Note: the PDK is modified. The flow below ran on ASAP7 with modified .lib files, in which the cells' delays, pin capacitances and power were randomly rescaled. The results are therefore not those of the original ASAP7. The other PDK files (.lef, .gds, wire RC) are unchanged.

<file path="config.mk">
export PLATFORM = asap7
export DESIGN_NAME = mac_sequencer
export DESIGN_NICKNAME = d
export VERILOG_FILES = /design/src/rtl/mac_sequencer.sv
export SDC_FILE = /design/constraint.sdc
export NUM_CORES = 1
export LEC_CHECK = 0
export BUFFER_PORTS_ARGS = -buffer_cell BUFx2_ASAP7_75t_R
export CAP_MARGIN = 20
export CORE_AREA = 1 1 5.1 5.3
export CORNER = TC
export CTS_CLUSTER_SIZE = 28
export DETAILED_ROUTE_END_ITERATION = 8
export DIE_AREA = 0 0 6.1 6.3
export PLACE_DENSITY = 0.62
export SLEW_MARGIN = 20
export SYNTH_ARGS = -nofsm -noshare
export SYNTH_HDL_FRONTEND = slang
export SYNTH_SLANG_ARGS = --single-unit
export TC_NLDM_LIB_FILES = /design/modified/asap7sc7p5t_AO_RVT_TT_nldm_211120.lib /design/modified/asap7sc7p5t_INVBUF_RVT_TT_nldm_220122.lib /design/modified/asap7sc7p5t_OA_RVT_TT_nldm_211120.lib /design/modified/asap7sc7p5t_SIMPLE_RVT_TT_nldm_211120.lib /design/modified/asap7sc7p5t_SEQ_RVT_TT_nldm_220123.lib
</file>
<file path="constraint.sdc">
# times in ps, capacitances in fF
create_clock -name clk -period 580 [get_ports clk]
set_clock_uncertainty 20 [all_clocks]
set_input_delay 87 -clock clk [delete_from_list [all_inputs] [get_ports clk]]
set_output_delay 87 -clock clk [all_outputs]
set_load 0.5 [all_outputs]
</file>
<file path="src/rtl/mac_sequencer.sv">
// Sequences input vectors into a MAC: weight addressing, sum start/zeroing and result-valid timing.
// Define MAC_SEQ_SUM_CNT_EN to add the 16-bit sum_cnt output counting completed sums.
module mac_sequencer #(
   parameter int NUM_CYC = 32,
   parameter int ACC_LAT = 4,
   parameter int AW      = (NUM_CYC > 1) ? $clog2(NUM_CYC) : 1
) (
   input  logic          clk,
   input  logic          rst,
   input  logic          vld_in,
   input  logic          flush,
   output logic          new_sum,
   output logic [AW-1:0] w_addr,
   output logic          w_zero,
   output logic          vld_out,
   output logic          busy
`ifdef MAC_SEQ_SUM_CNT_EN
   ,
   output logic [15:0]   sum_cnt
`endif
);

   typedef enum logic {IDLE, ACCUM} state_t;

   localparam logic [AW-1:0] LAST_IDX = AW'(NUM_CYC - 1);

   state_t             state;
   logic [AW-1:0]      cnt;
   logic [ACC_LAT-1:0] pipe;
   logic [ACC_LAT-1:0] pipe_next;
   logic               accept;
   logic               last;

   // NOTE: every signal gets a value on every path through always_comb, so no latch is inferred.
   always_comb begin
      // rst and flush both gate acceptance, which also keeps new_sum low and w_zero high during reset
      accept  = vld_in & ~flush & ~rst;
      new_sum = accept & (state == IDLE);
      w_zero  = ~accept;
      if (state == IDLE) last = accept & (NUM_CYC == 1);
      else               last = accept & (cnt == LAST_IDX);
      pipe_next    = pipe << 1;
      pipe_next[0] = last;
   end

   // NOTE: sequential state uses non-blocking assignments so all registers update from pre-edge values.
   always_ff @(posedge clk) begin
      if (rst) begin
         state <= IDLE;
         cnt   <= '0;
         pipe  <= '0;
      end else begin
         // in-flight results keep shifting even when the current sum is flushed
         pipe <= pipe_next;
         if (flush) begin
            state <= IDLE;
            cnt   <= '0;
         end else if (accept) begin
            if (last) begin
               state <= IDLE;
               cnt   <= '0;
            end else begin
               state <= ACCUM;
               cnt   <= cnt + AW'(1);
            end
         end
      end
   end

   assign w_addr  = cnt;
   assign vld_out = pipe[ACC_LAT-1];
   assign busy    = (state == ACCUM) | (|pipe);

`ifdef MAC_SEQ_SUM_CNT_EN
   always_ff @(posedge clk) begin
      if (rst)          sum_cnt <= '0;
      else if (vld_out) sum_cnt <= sum_cnt + 16'd1;
   end
`endif

endmodule

</file>
<file path="asap7_excerpts/config.mk">
# Excerpt of asap7/config.mk
# A value set with ?= is a default, which the design's own settings replace.
export DONT_USE_CELLS          = *x1p*_ASAP7* *xp*_ASAP7*
export DONT_USE_CELLS          += SDF* ICG*
export PLACE_DENSITY ?= 0.60
export MIN_ROUTING_LAYER       ?= M2
export MIN_CLK_ROUTING_LAYER   ?= M4
export MAX_ROUTING_LAYER       ?= M7
</file>
<file path="asap7_excerpts/tech.lef">
# Excerpt of asap7/lef/asap7_tech_1x_201209.lef
LAYER M1
  TYPE ROUTING ;
  DIRECTION VERTICAL ;
  PITCH 0.036 ;
  WIDTH 0.018 ;
END M1
LAYER M2
  TYPE ROUTING ;
  DIRECTION HORIZONTAL ;
  WIDTH 0.018 ;
  PITCH 0.045 0.036 ;
END M2
LAYER M3
  TYPE ROUTING ;
  DIRECTION VERTICAL ;
  PITCH 0.036 ;
  WIDTH 0.018 ;
END M3
LAYER M4
  TYPE ROUTING ;
  DIRECTION HORIZONTAL ;
  PITCH 0.048 ;
  WIDTH 0.024 ;
END M4
LAYER M5
  TYPE ROUTING ;
  DIRECTION VERTICAL ;
  PITCH 0.048 ;
  WIDTH 0.024 ;
END M5
LAYER M6
  TYPE ROUTING ;
  DIRECTION HORIZONTAL ;
  PITCH 0.064 ;
  WIDTH 0.032 ;
END M6
LAYER M7
  TYPE ROUTING ;
  DIRECTION VERTICAL ;
  PITCH 0.064 ;
  WIDTH 0.032 ;
  TYPE ROUTING ;
  DIRECTION VERTICAL ;
END M7
# Excerpt of asap7/lef/asap7sc7p5t_28_R_1x_220121a.lef
SITE asap7sc7p5t
  CLASS CORE ;
  SIZE 0.054 BY 0.270 ;
END asap7sc7p5t
</file>
<file path="asap7_excerpts/setRC.tcl">
# Excerpt of asap7/setRC.tcl
# kohm/um and fF/um, for estimates until the routed wires are extracted.
set_layer_rc -layer M2 -resistance 4.62311E-02 -capacitance 1.84542E-01
set_layer_rc -layer M3 -resistance 3.63251E-02 -capacitance 1.53955E-01
set_layer_rc -layer M4 -resistance 2.03083E-02 -capacitance 1.89434E-01
set_layer_rc -layer M5 -resistance 1.93005E-02 -capacitance 1.71593E-01
set_layer_rc -layer M6 -resistance 1.18619E-02 -capacitance 1.76146E-01
set_layer_rc -layer M7 -resistance 1.25311E-02 -capacitance 1.47030E-01
set_wire_rc -signal -resistance 3.23151E-02 -capacitance 1.73323E-01
set_wire_rc -clock -resistance 5.13971E-02 -capacitance 1.44549E-01
</file>
<file path="asap7_excerpts/modified/cells.lib">
/* modified .lib: these are not the original PDK's values */
/* Excerpt of the modified library that the flow read. It holds, for a selection of cell families,
   the type with the most total area after synthesis. It also covers part of the worst setup path
   after layout. Some of that path's arcs have their delay table, with only the index points near
   the path's slews and loads. The other tables are samples, cut to their first index points. Units
   and nominal conditions, the same in each file, are given once. Other cells, attributes and tables
   are omitted. */
/* /design/modified/asap7sc7p5t_AO_RVT_TT_nldm_211120.lib (modified) */
library (asap7sc7p5t_AO_RVT_TT_nldm_211120) {
  delay_model : table_lookup;
  capacitive_load_unit (1,ff);
  leakage_power_unit : "1pW";
  time_unit : "1ps";
  voltage_unit : "1V";
  nom_voltage : 0.7;
  lu_table_template (delay_template_7x7_x1) {
    variable_1 : input_net_transition;
    variable_2 : total_output_net_capacitance;
  }
  cell (AO21x1_ASAP7_75t_R) {
    area : 0.08748;
    leakage_power () {
      value : 124.973;
    }
    pin (Y) {
      direction : output;
      function : "(A1 * A2) + (B)";
      timing () {
        related_pin : "A1";
        timing_sense : positive_unate;
        timing_type : combinational;
        cell_rise (delay_template_7x7_x1) {
          index_1 ("5, 10");
          index_2 ("0.72, 1.44, 2.88");
          values ( \
            "13.1262, 15.7026, 20.3841", \
            "13.9984, 16.5735, 21.2507" \
          );
        }
      }
    }
    pin (A1) {
      direction : input;
      capacitance : 0.561585;
    }
    pin (A2) {
      direction : input;
      capacitance : 0.57572;
    }
    pin (B) {
      direction : input;
      capacitance : 0.576444;
    }
  }
}
/* /design/modified/asap7sc7p5t_INVBUF_RVT_TT_nldm_220122.lib (modified) */
library (asap7sc7p5t_INVBUF_RVT_TT_nldm_211120) {
  lu_table_template (delay_template_7x7_x1) {
    variable_1 : input_net_transition;
    variable_2 : total_output_net_capacitance;
  }
  power_lut_template (power_template_7x7_x1) {
    variable_1 : input_transition_time;
    variable_2 : total_output_net_capacitance;
  }
  cell (BUFx2_ASAP7_75t_R) {
    area : 0.0729;
    leakage_power () {
      value : 128.24;
    }
    pin (Y) {
      direction : output;
      function : "A";
      timing () {
        related_pin : "A";
        timing_sense : positive_unate;
        timing_type : combinational;
        cell_rise (delay_template_7x7_x1) {
          index_1 ("10, 20");
          index_2 ("1.44, 2.88");
          values ( \
            "18.1807, 21.3344", \
            "21.3194, 24.4944" \
          );
        }
        cell_fall (delay_template_7x7_x1) {
          index_1 ("5, 10, 20");
          index_2 ("2.88, 5.76");
          values ( \
            "20.657, 25.7093", \
            "22.2957, 27.3486", \
            "25.7463, 30.7349" \
          );
        }
      }
    }
    pin (A) {
      direction : input;
      capacitance : 0.582364;
    }
  }
  cell (INVx1_ASAP7_75t_R) {
    area : 0.04374;
    leakage_power () {
      value : 35.8112;
    }
    pin (Y) {
      direction : output;
      function : "!A";
      timing () {
        related_pin : "A";
        timing_sense : negative_unate;
        timing_type : combinational;
        cell_rise (delay_template_7x7_x1) {
          index_1 ("5, 10, 20");
          index_2 ("0.72, 1.44, 2.88");
          values ( \
            "5.66386, 8.06982, 12.7719", \
            "7.13348, 9.52504, 14.1966", \
            "9.50642, 12.5203, 17.355" \
          );
        }
      }
      internal_power () {
        related_pin : "A";
        rise_power (power_template_7x7_x1) {
          index_1 ("5, 10");
          index_2 ("0.72, 1.44, 2.88");
          values ( \
            "0.0668668, 0.0686164, 0.0697983", \
            "0.0639303, 0.0655809, 0.0660864" \
          );
        }
      }
    }
    pin (A) {
      direction : input;
      capacitance : 0.526939;
    }
  }
}
/* /design/modified/asap7sc7p5t_OA_RVT_TT_nldm_211120.lib (modified) */
library (asap7sc7p5t_OA_RVT_TT_nldm_211120) {
  lu_table_template (delay_template_7x7_x1) {
    variable_1 : input_net_transition;
    variable_2 : total_output_net_capacitance;
  }
  power_lut_template (power_template_7x7_x1) {
    variable_1 : input_transition_time;
    variable_2 : total_output_net_capacitance;
  }
  cell (OA21x2_ASAP7_75t_R) {
    area : 0.10206;
    leakage_power () {
      value : 120.919;
    }
    pin (Y) {
      direction : output;
      function : "(A1 * B) + (A2 * B)";
      timing () {
        related_pin : "A1";
        timing_sense : positive_unate;
        timing_type : combinational;
        cell_rise (delay_template_7x7_x1) {
          index_1 ("5, 10, 20");
          index_2 ("1.44, 2.88");
          values ( \
            "14.9348, 17.546", \
            "16.0116, 18.6211", \
            "18.3555, 20.9253" \
          );
        }
      }
      internal_power () {
        related_pin : "B";
        when : "(!A1 * A2)";
        rise_power (power_template_7x7_x1) {
          index_1 ("5, 10, 20");
          index_2 ("1.44, 2.88, 5.76");
          values ( \
            "0.139022, 0.14574, 0.152556", \
            "0.136058, 0.142574, 0.149564", \
            "0.132709, 0.135725, 0.143317" \
          );
        }
      }
    }
    pin (A1) {
      direction : input;
      capacitance : 0.432654;
    }
    pin (A2) {
      direction : input;
      capacitance : 0.456215;
    }
    pin (B) {
      direction : input;
      capacitance : 0.44667;
    }
  }
}
/* /design/modified/asap7sc7p5t_SIMPLE_RVT_TT_nldm_211120.lib (modified) */
library (asap7sc7p5t_SIMPLE_RVT_TT_nldm_211120) {
  lu_table_template (delay_template_7x7_x1) {
    variable_1 : input_net_transition;
    variable_2 : total_output_net_capacitance;
  }
  cell (AND3x1_ASAP7_75t_R) {
    area : 0.08748;
    pin (Y) {
      direction : output;
      function : "(A * B * C)";
      timing () {
        related_pin : "C";
        timing_sense : positive_unate;
        timing_type : combinational;
        cell_rise (delay_template_7x7_x1) {
          index_1 ("20, 40, 80");
          index_2 ("0.72, 1.44");
          values ( \
            "23.4322, 26.7915", \
            "26.0439, 29.4856", \
            "30.044, 33.5578" \
          );
        }
      }
    }
    pin (A) {
      direction : input;
      capacitance : 0.442316;
    }
    pin (B) {
      direction : input;
      capacitance : 0.414761;
    }
    pin (C) {
      direction : input;
      capacitance : 0.414217;
    }
  }
  cell (AND5x1_ASAP7_75t_R) {
    area : 0.11664;
    leakage_power () {
      value : 81.4365;
    }
    pin (Y) {
      direction : output;
      function : "(A * B * C * D * E)";
    }
    pin (A) {
      direction : input;
      capacitance : 0.38659;
    }
    pin (B) {
      direction : input;
      capacitance : 0.350747;
    }
    pin (C) {
      direction : input;
      capacitance : 0.35005;
    }
    pin (D) {
      direction : input;
      capacitance : 0.35113;
    }
    pin (E) {
      direction : input;
      capacitance : 0.378768;
    }
  }
  cell (NAND2x1_ASAP7_75t_R) {
    area : 0.08748;
    leakage_power () {
      value : 57.4784;
    }
    pin (Y) {
      direction : output;
      function : "(!A) + (!B)";
      timing () {
        related_pin : "A";
        timing_sense : negative_unate;
        timing_type : combinational;
        cell_rise (delay_template_7x7_x1) {
          index_1 ("5, 10, 20");
          index_2 ("0.72, 1.44, 2.88");
          values ( \
            "6.33003, 8.13819, 11.6649", \
            "7.37642, 9.24394, 12.7589", \
            "9.60793, 11.4402, 14.9987" \
          );
        }
      }
    }
    pin (A) {
      direction : input;
      capacitance : 0.92087;
    }
    pin (B) {
      direction : input;
      capacitance : 0.921008;
    }
  }
  cell (NOR2x1_ASAP7_75t_R) {
    area : 0.08748;
    leakage_power () {
      value : 66.4709;
    }
    pin (Y) {
      direction : output;
      function : "(!A * !B)";
      timing () {
        related_pin : "B";
        timing_sense : negative_unate;
        timing_type : combinational;
        cell_rise (delay_template_7x7_x1) {
          index_1 ("10, 20");
          index_2 ("2.88, 5.76, 11.52");
          values ( \
            "16.7189, 26.9431, 47.3699", \
            "19.6769, 29.936, 50.2954" \
          );
        }
      }
    }
    pin (A) {
      direction : input;
      capacitance : 0.761034;
    }
    pin (B) {
      direction : input;
      capacitance : 0.773057;
    }
  }
  cell (OR5x1_ASAP7_75t_R) {
    area : 0.11664;
    leakage_power () {
      value : 79.895;
    }
    pin (Y) {
      direction : output;
      function : "(A) + (B) + (C) + (D) + (E)";
      timing () {
        related_pin : "A";
        timing_sense : positive_unate;
        timing_type : combinational;
        cell_rise (delay_template_7x7_x1) {
          index_1 ("5, 10");
          index_2 ("0.72, 1.44");
          values ( \
            "19.0225, 22.7447", \
            "21.0138, 24.7066" \
          );
        }
      }
    }
    pin (A) {
      direction : input;
      capacitance : 0.495995;
    }
    pin (B) {
      direction : input;
      capacitance : 0.45088;
    }
    pin (C) {
      direction : input;
      capacitance : 0.449286;
    }
    pin (D) {
      direction : input;
      capacitance : 0.449891;
    }
    pin (E) {
      direction : input;
      capacitance : 0.485706;
    }
  }
}
/* /design/modified/asap7sc7p5t_SEQ_RVT_TT_nldm_220123.lib (modified) */
library (asap7sc7p5t_SEQ_RVT_TT_nldm_220123) {
  lu_table_template (delay_template_7x7) {
    variable_1 : input_net_transition;
    variable_2 : total_output_net_capacitance;
  }
  power_lut_template (passive_power_template_7x1) {
    variable_1 : input_transition_time;
  }
  cell (DFFHQNx1_ASAP7_75t_R) {
    area : 0.2916;
    leakage_power () {
      value : 153.924;
    }
    pin (QN) {
      direction : output;
      function : "IQN";
      timing () {
        related_pin : "CLK";
        timing_sense : non_unate;
        timing_type : rising_edge;
        cell_rise (delay_template_7x7) {
          index_1 ("5, 10, 20");
          index_2 ("0.72, 1.44, 2.88");
          values ( \
            "28.6002, 31.5727, 36.4139", \
            "29.6529, 32.6287, 37.471", \
            "31.6405, 34.6171, 39.4588" \
          );
        }
      }
    }
    pin (CLK) {
      direction : input;
      capacitance : 0.375041;
      internal_power () {
        when : "(!D * !QN)";
        fall_power (passive_power_template_7x1) {
          index_1 ("5, 10, 20");
          values ( \
            "0.372994, 0.370763, 0.366929" \
          );
        }
      }
    }
    pin (D) {
      direction : input;
      capacitance : 0.441469;
    }
    ff (IQN,IQNN) {
      clocked_on : "CLK";
      next_state : "!D";
    }
  }
}
</file>
The following results are with the modified .lib, not the original.
Yosys cells after proc, flatten, opt, wreduce, memory -nomap -nowiden
Cells that the tools add are included.
{ "classes": {"addsub": 1, "eq_ne": 1, "shift": 0, "mul": 0, "n_reduce_logical": 2, "div": 0, "n_mux": 3, "bitwise": 9, "order_cmp": 0} }
{ "ops": {"columns": ["op", "count"], "rows": [
  ["adder 5 x 1 -> 5 bit (second input constant)", 1],
  ["== test 5 bit (second input constant)", 1],
  ["2-to-1 mux 5 bit", 1],
  ["AND 1 bit", 4],
  ["NOT 1 bit", 4],
  ["OR reduction 4 bit", 1],
  ["2-to-1 mux 1 bit", 2],
  ["OR reduction 2 bit", 1],
  ["bitwise OR 1 bit", 1]
]} }
{ "word_totals": {"ram_bits": 0, "mem_count": 0, "out_inout_bits": 9, "word_cells": 19, "latchBits": 0, "input_bits": 4, "reg_bits": 10, "mem_bits_ro": 0} }

Depth between registers and ports, before layout
{ "depth": {"word_depth": 6, "mapped_depth": 4} }

Worst setup path after synthesis
No wires, ideal clock.
{ "synth_timing": {"kind": "in2out", "from": "input port flush", "to": "output port new_sum", "arrival_time_ps": 149.7, "required_ps": 473.0, "cell_stages": 3, "setup_slack_ps": 323.3, "path_cell_list": "NOR2x1 > AND3x1 > BUFx2"} }
{ "synth_via": {"elab_chain_len": 4} }
{ "synth_lines": {"columns": ["item", "line", "source"], "rows": [
  ["start, declared", "11", "input logic flush,"],
  ["NOT 1 bit", "37", "accept = vld_in & ~flush & ~rst;"],
  ["AND 1 bit (2 in series)", "37", null],
  ["AND 1 bit", "38", "new_sum = accept & (state == IDLE);"],
  ["end, declared", "12", "output logic new_sum,"]
]} }
No other way between the ends.

Worst setup path after layout
{ "layout_timing": {"from": "input port rst", "to": "output port new_sum"} }
{ "layout_via": {"elab_chain_len": 3} }
{ "layout_lines": {"columns": ["item", "line", "source"], "rows": [
  ["start, declared", "9", "input logic rst,"],
  ["NOT 1 bit", "37", null],
  ["AND 1 bit", "37", null],
  ["AND 1 bit", "38", null]
]} }
No other way between the ends.

Use of the excerpt's cells after synthesis
{ "synth_cells_by_type": {"columns": ["lib_cell", "count", "area_um2"], "rows": [
  ["DFFHQNx1", 10, 2.916],
  ["OA21x2", 6, 0.612],
  ["INVx1", 10, 0.437],
  ["NOR2x1", 5, 0.437],
  ["AND5x1", 3, 0.350],
  ["OR5x1", 2, 0.233],
  ["AND3x1", 2, 0.175],
  ["BUFx2", 2, 0.146],
  ["AO21x1", 1, 0.087],
  ["NAND2x1", 1, 0.087],
  ["other types (7)", 10, 1.254],
  ["all cells", 52, 6.736]
]} }

Slew, load and delay along the final worst setup path
Extracted parasitics: loads include the wires, and delays are computed at the effective capacitance, not at the whole load.
{ "layout_launch": {"kind": "in2out", "port_arrival_ps": 87.0} }
{ "layout_path_arcs": {"columns": ["lib_cell", "pins", "edges", "wire_delay_in_ps", "in_slew_ps", "load_cap_fF", "arc_delay_ps"], "rows": [
  ["BUFx2", "A to Y", "fall to fall", 0.0, 0.1, 3.91, 20.7],
  ["NOR2x1", "B to Y", "fall to rise", 0.4, 17.7, 5.80, 29.1],
  ["AND3x1", "C to Y", "rise to rise", 0.2, 51.3, 0.61, 26.6],
  ["BUFx2", "A to Y", "rise to rise", 0.0, 11.1, 0.61, 16.7]
]} }
{ "layout_path_end": {"arrival_time_ps": 180.8, "required_ps": 473.0, "setup_slack_ps": 292.2} }

The following results are with the modified .lib, not the original.
==> summary.txt <==
Clock network
  – Num CTS Buffers: 3
  – Clock transition at path regs: 17 ps
  – H-tree levels: 1
  – Post-cts resize count: 0
  – Clock Root Buffer: BUFx2
  – Max Root-Sink Buffers: 2
  – Hold_buf cts: 0
  – Clk Latency, worst-skew pair: 37 ps
  – CTS tree: built
  – Sink Count: 10
  – Post-CTS setup buffers: 0

Synthesis
  – Top cell type by total area after synthesis: DFFHQNx1
  – Mean Syn Cell Area: 0.1295 um2
  – Synth Net Count: 56
  – Mapped Cells: 52
  – Cell variety after synth: 17
  – Cell Area, Synth: 6.736 um2
  – Syn. warnings: 1
  – Area contributors post-synth: DFFHQNx1 (43%), OA21x2 (9.1%), INVx1 (6.5%), NOR2x1 (6.5%), OA31x2 (6.5%)
  – Synthesized flop and latch total: 10
  – Register area share after synthesis: 43.29%
  – Post-synth top area share: 43.29%

Die
  – Row count: 15
  – Die W: 6.100 um
  – IO Pins: 13
  – Core Area: 16.40 um2
  – Initial Util: 41.07%
  – Die area: 38.43 um2
  – Die Y: 6.300 um

Worst setup path
  – Critical path arrival: 181 ps
  – Crit start category: input port
  – Critical path type: input port to output pin
  – CP required: 473 ps
  – CP Capture Type: output pin
  – CP Max Fanout: 10

Global routing
  – Total grt overflow: 0
  – First-pass GRT wire length: 178 um
  – Pin count of the biggest net entering global routing: 11
  – All-Layer GR Usage: 3.816%
  – Vias in the first global route: 444

Power and ir drop
  – Leakage Power: 5.730 nW
  – Power density cells: 3340 nW/um2
  – Worst vdd ir: 0.7923 mV
  – Pwr Total: 0.02849 mW

STA
  – Max-slew headroom: 83.96%
  – Fmax: 3475 MHz
  – Final hold vios: 0
  – Setup Viol. Count Final: 0
  – Slew Limit Fails: 0
  – Setup TNS: 0 ps
  – Worst-margin pin slew: 51.34 ps
  – Final period utilization: 49.61%
  – RSZ-0062 raised after global routing: false
  – Tmin final: 287.8 ps

Placement
  – Placed Area: 8.194 um2
  – RD Place Congestion: 0.4665
  – Hpwl dp: 82.30 um
  – PortBufs: 12

Hold path
  – HP Class: flop to flop

Final layout
  – Commonest non-fill, non-tap cell in the layout: BUFx2
  – Fin util: 52.00%
  – Layout Nets: 70
  – Area delta synth->final: 26.62%
  – Post-route cell area: 8.529 um2
  – Antenna cells: 0
  – Share of layout cells above drive strength 1: 41.54%
  – Most frequent cells in the layout: BUFx2 (15), INVx1 (10), DFFHQNx1 (10), OA21x2 (6), NOR2x1 (5)

Drt
  – First-iteration detailed-routing DRC count: 19
  – Via Count: 489
  – Remaining antenna violation count: 0
  – WL per Instance: 1.168 um
  – Total Wirelength: 111 um
  – Vias per cell: 5.147
  – # DRC: 0
  – Drt first pass iters: 2

Outcome
  – Status: finished, final reports clean

Flow run
  – Maxcap violations: 0
-- path summary, 6_finish.rpt --
path                   from       to  slack [ps]  cells after the start
hold / removal      pipe[1]  pipe[2]          12                      1
hold reg to reg     pipe[1]  pipe[2]          12                      1
setup / recovery        rst  new_sum         292                      4
setup reg to reg  w_addr[1]    state         393                      3
-- state kept, by name, indices dropped and copies added (netlist names) --
signal  cells
w_addr      5
pipe        4
state       1
-- worst max-delay path: stages --
cell	delay, ps
BUFx2	21
NOR2x1	29
AND3x1	27
BUFx2	17
-- cells by family (layout without fill, tap and decap cells) --
family | after synthesis | in the layout | share of synthesized area, %
buffers and inverters | 13 | 26 | 10.82
AOI/OAI and AO/OA | 10 | 10 | 18.61
DFF | 10 | 10 | 43.29
and+or+nand+nor | 19 | 19 | 27.27
-- per-layer routing --
| layer | global-route usage (%) | wire length (um) | vias up |
|---|---|---|---|
| M1 | - | - | 204 |
| M2 | 8.687 | 43 | 244 |
| M3 | 5.370 | 48 | 32 |
| M4 | 2.294 | 12 | 9 |
| M5 | 3.047 | 7 | 0 |
| M6 | 0 | 0 | 0 |
| M7 | 0 | 0 | - |
-- cell type report --
type / instances / area, um2
multi-input cells: 29 / 3.091
repair buffers: 12 / 0.8748
flip-flops and latches: 10 / 2.916
inverters: 10 / 0.4374
clock buffers: 4 / 0.3353
fillers: 94 / 7.873
well taps: 30 / 0.8748
-- cell usage after synthesis (all sizes together) --
master and number:
OR5 2, NOR2 5, OA21 6, NAND2 1
AND4 2, AO21 1, OR2 1, AND2 1
OR3 2, OA211 1, OA31 2, AND5 3
INV 10, DFFHQN 10, AND3 2, BUF 3
-- report_power, final --
group | internal, mW | leakage (nW) | switching, mW
Clock | 0.00599 | 0.337 | 0.00637
Sequential | 0.0135 | 1.47 | 0.000321
Combinational | 0.000968 | 3.92 | 0.00137
Total | 0.0204 | 5.73 | 0.00806
-- metrics by stage --
| stage | cells | hold WS [ps] | setup WS, ps |
|---|---|---|---|
| after floorplan | 52 | 10.58 | 323.3 |
| after global placement | 91 | 11.95 | 293.6 |
| after detailed placement | 91 | 12.19 | 291.8 |
| after CTS | 95 | 12.18 | 292.1 |
| after global routing | 95 | 13.21 | 287.1 |
| final | 95 | 12.08 | 292.2 |
No activity file was read; power rests on OpenSTA's default activity.
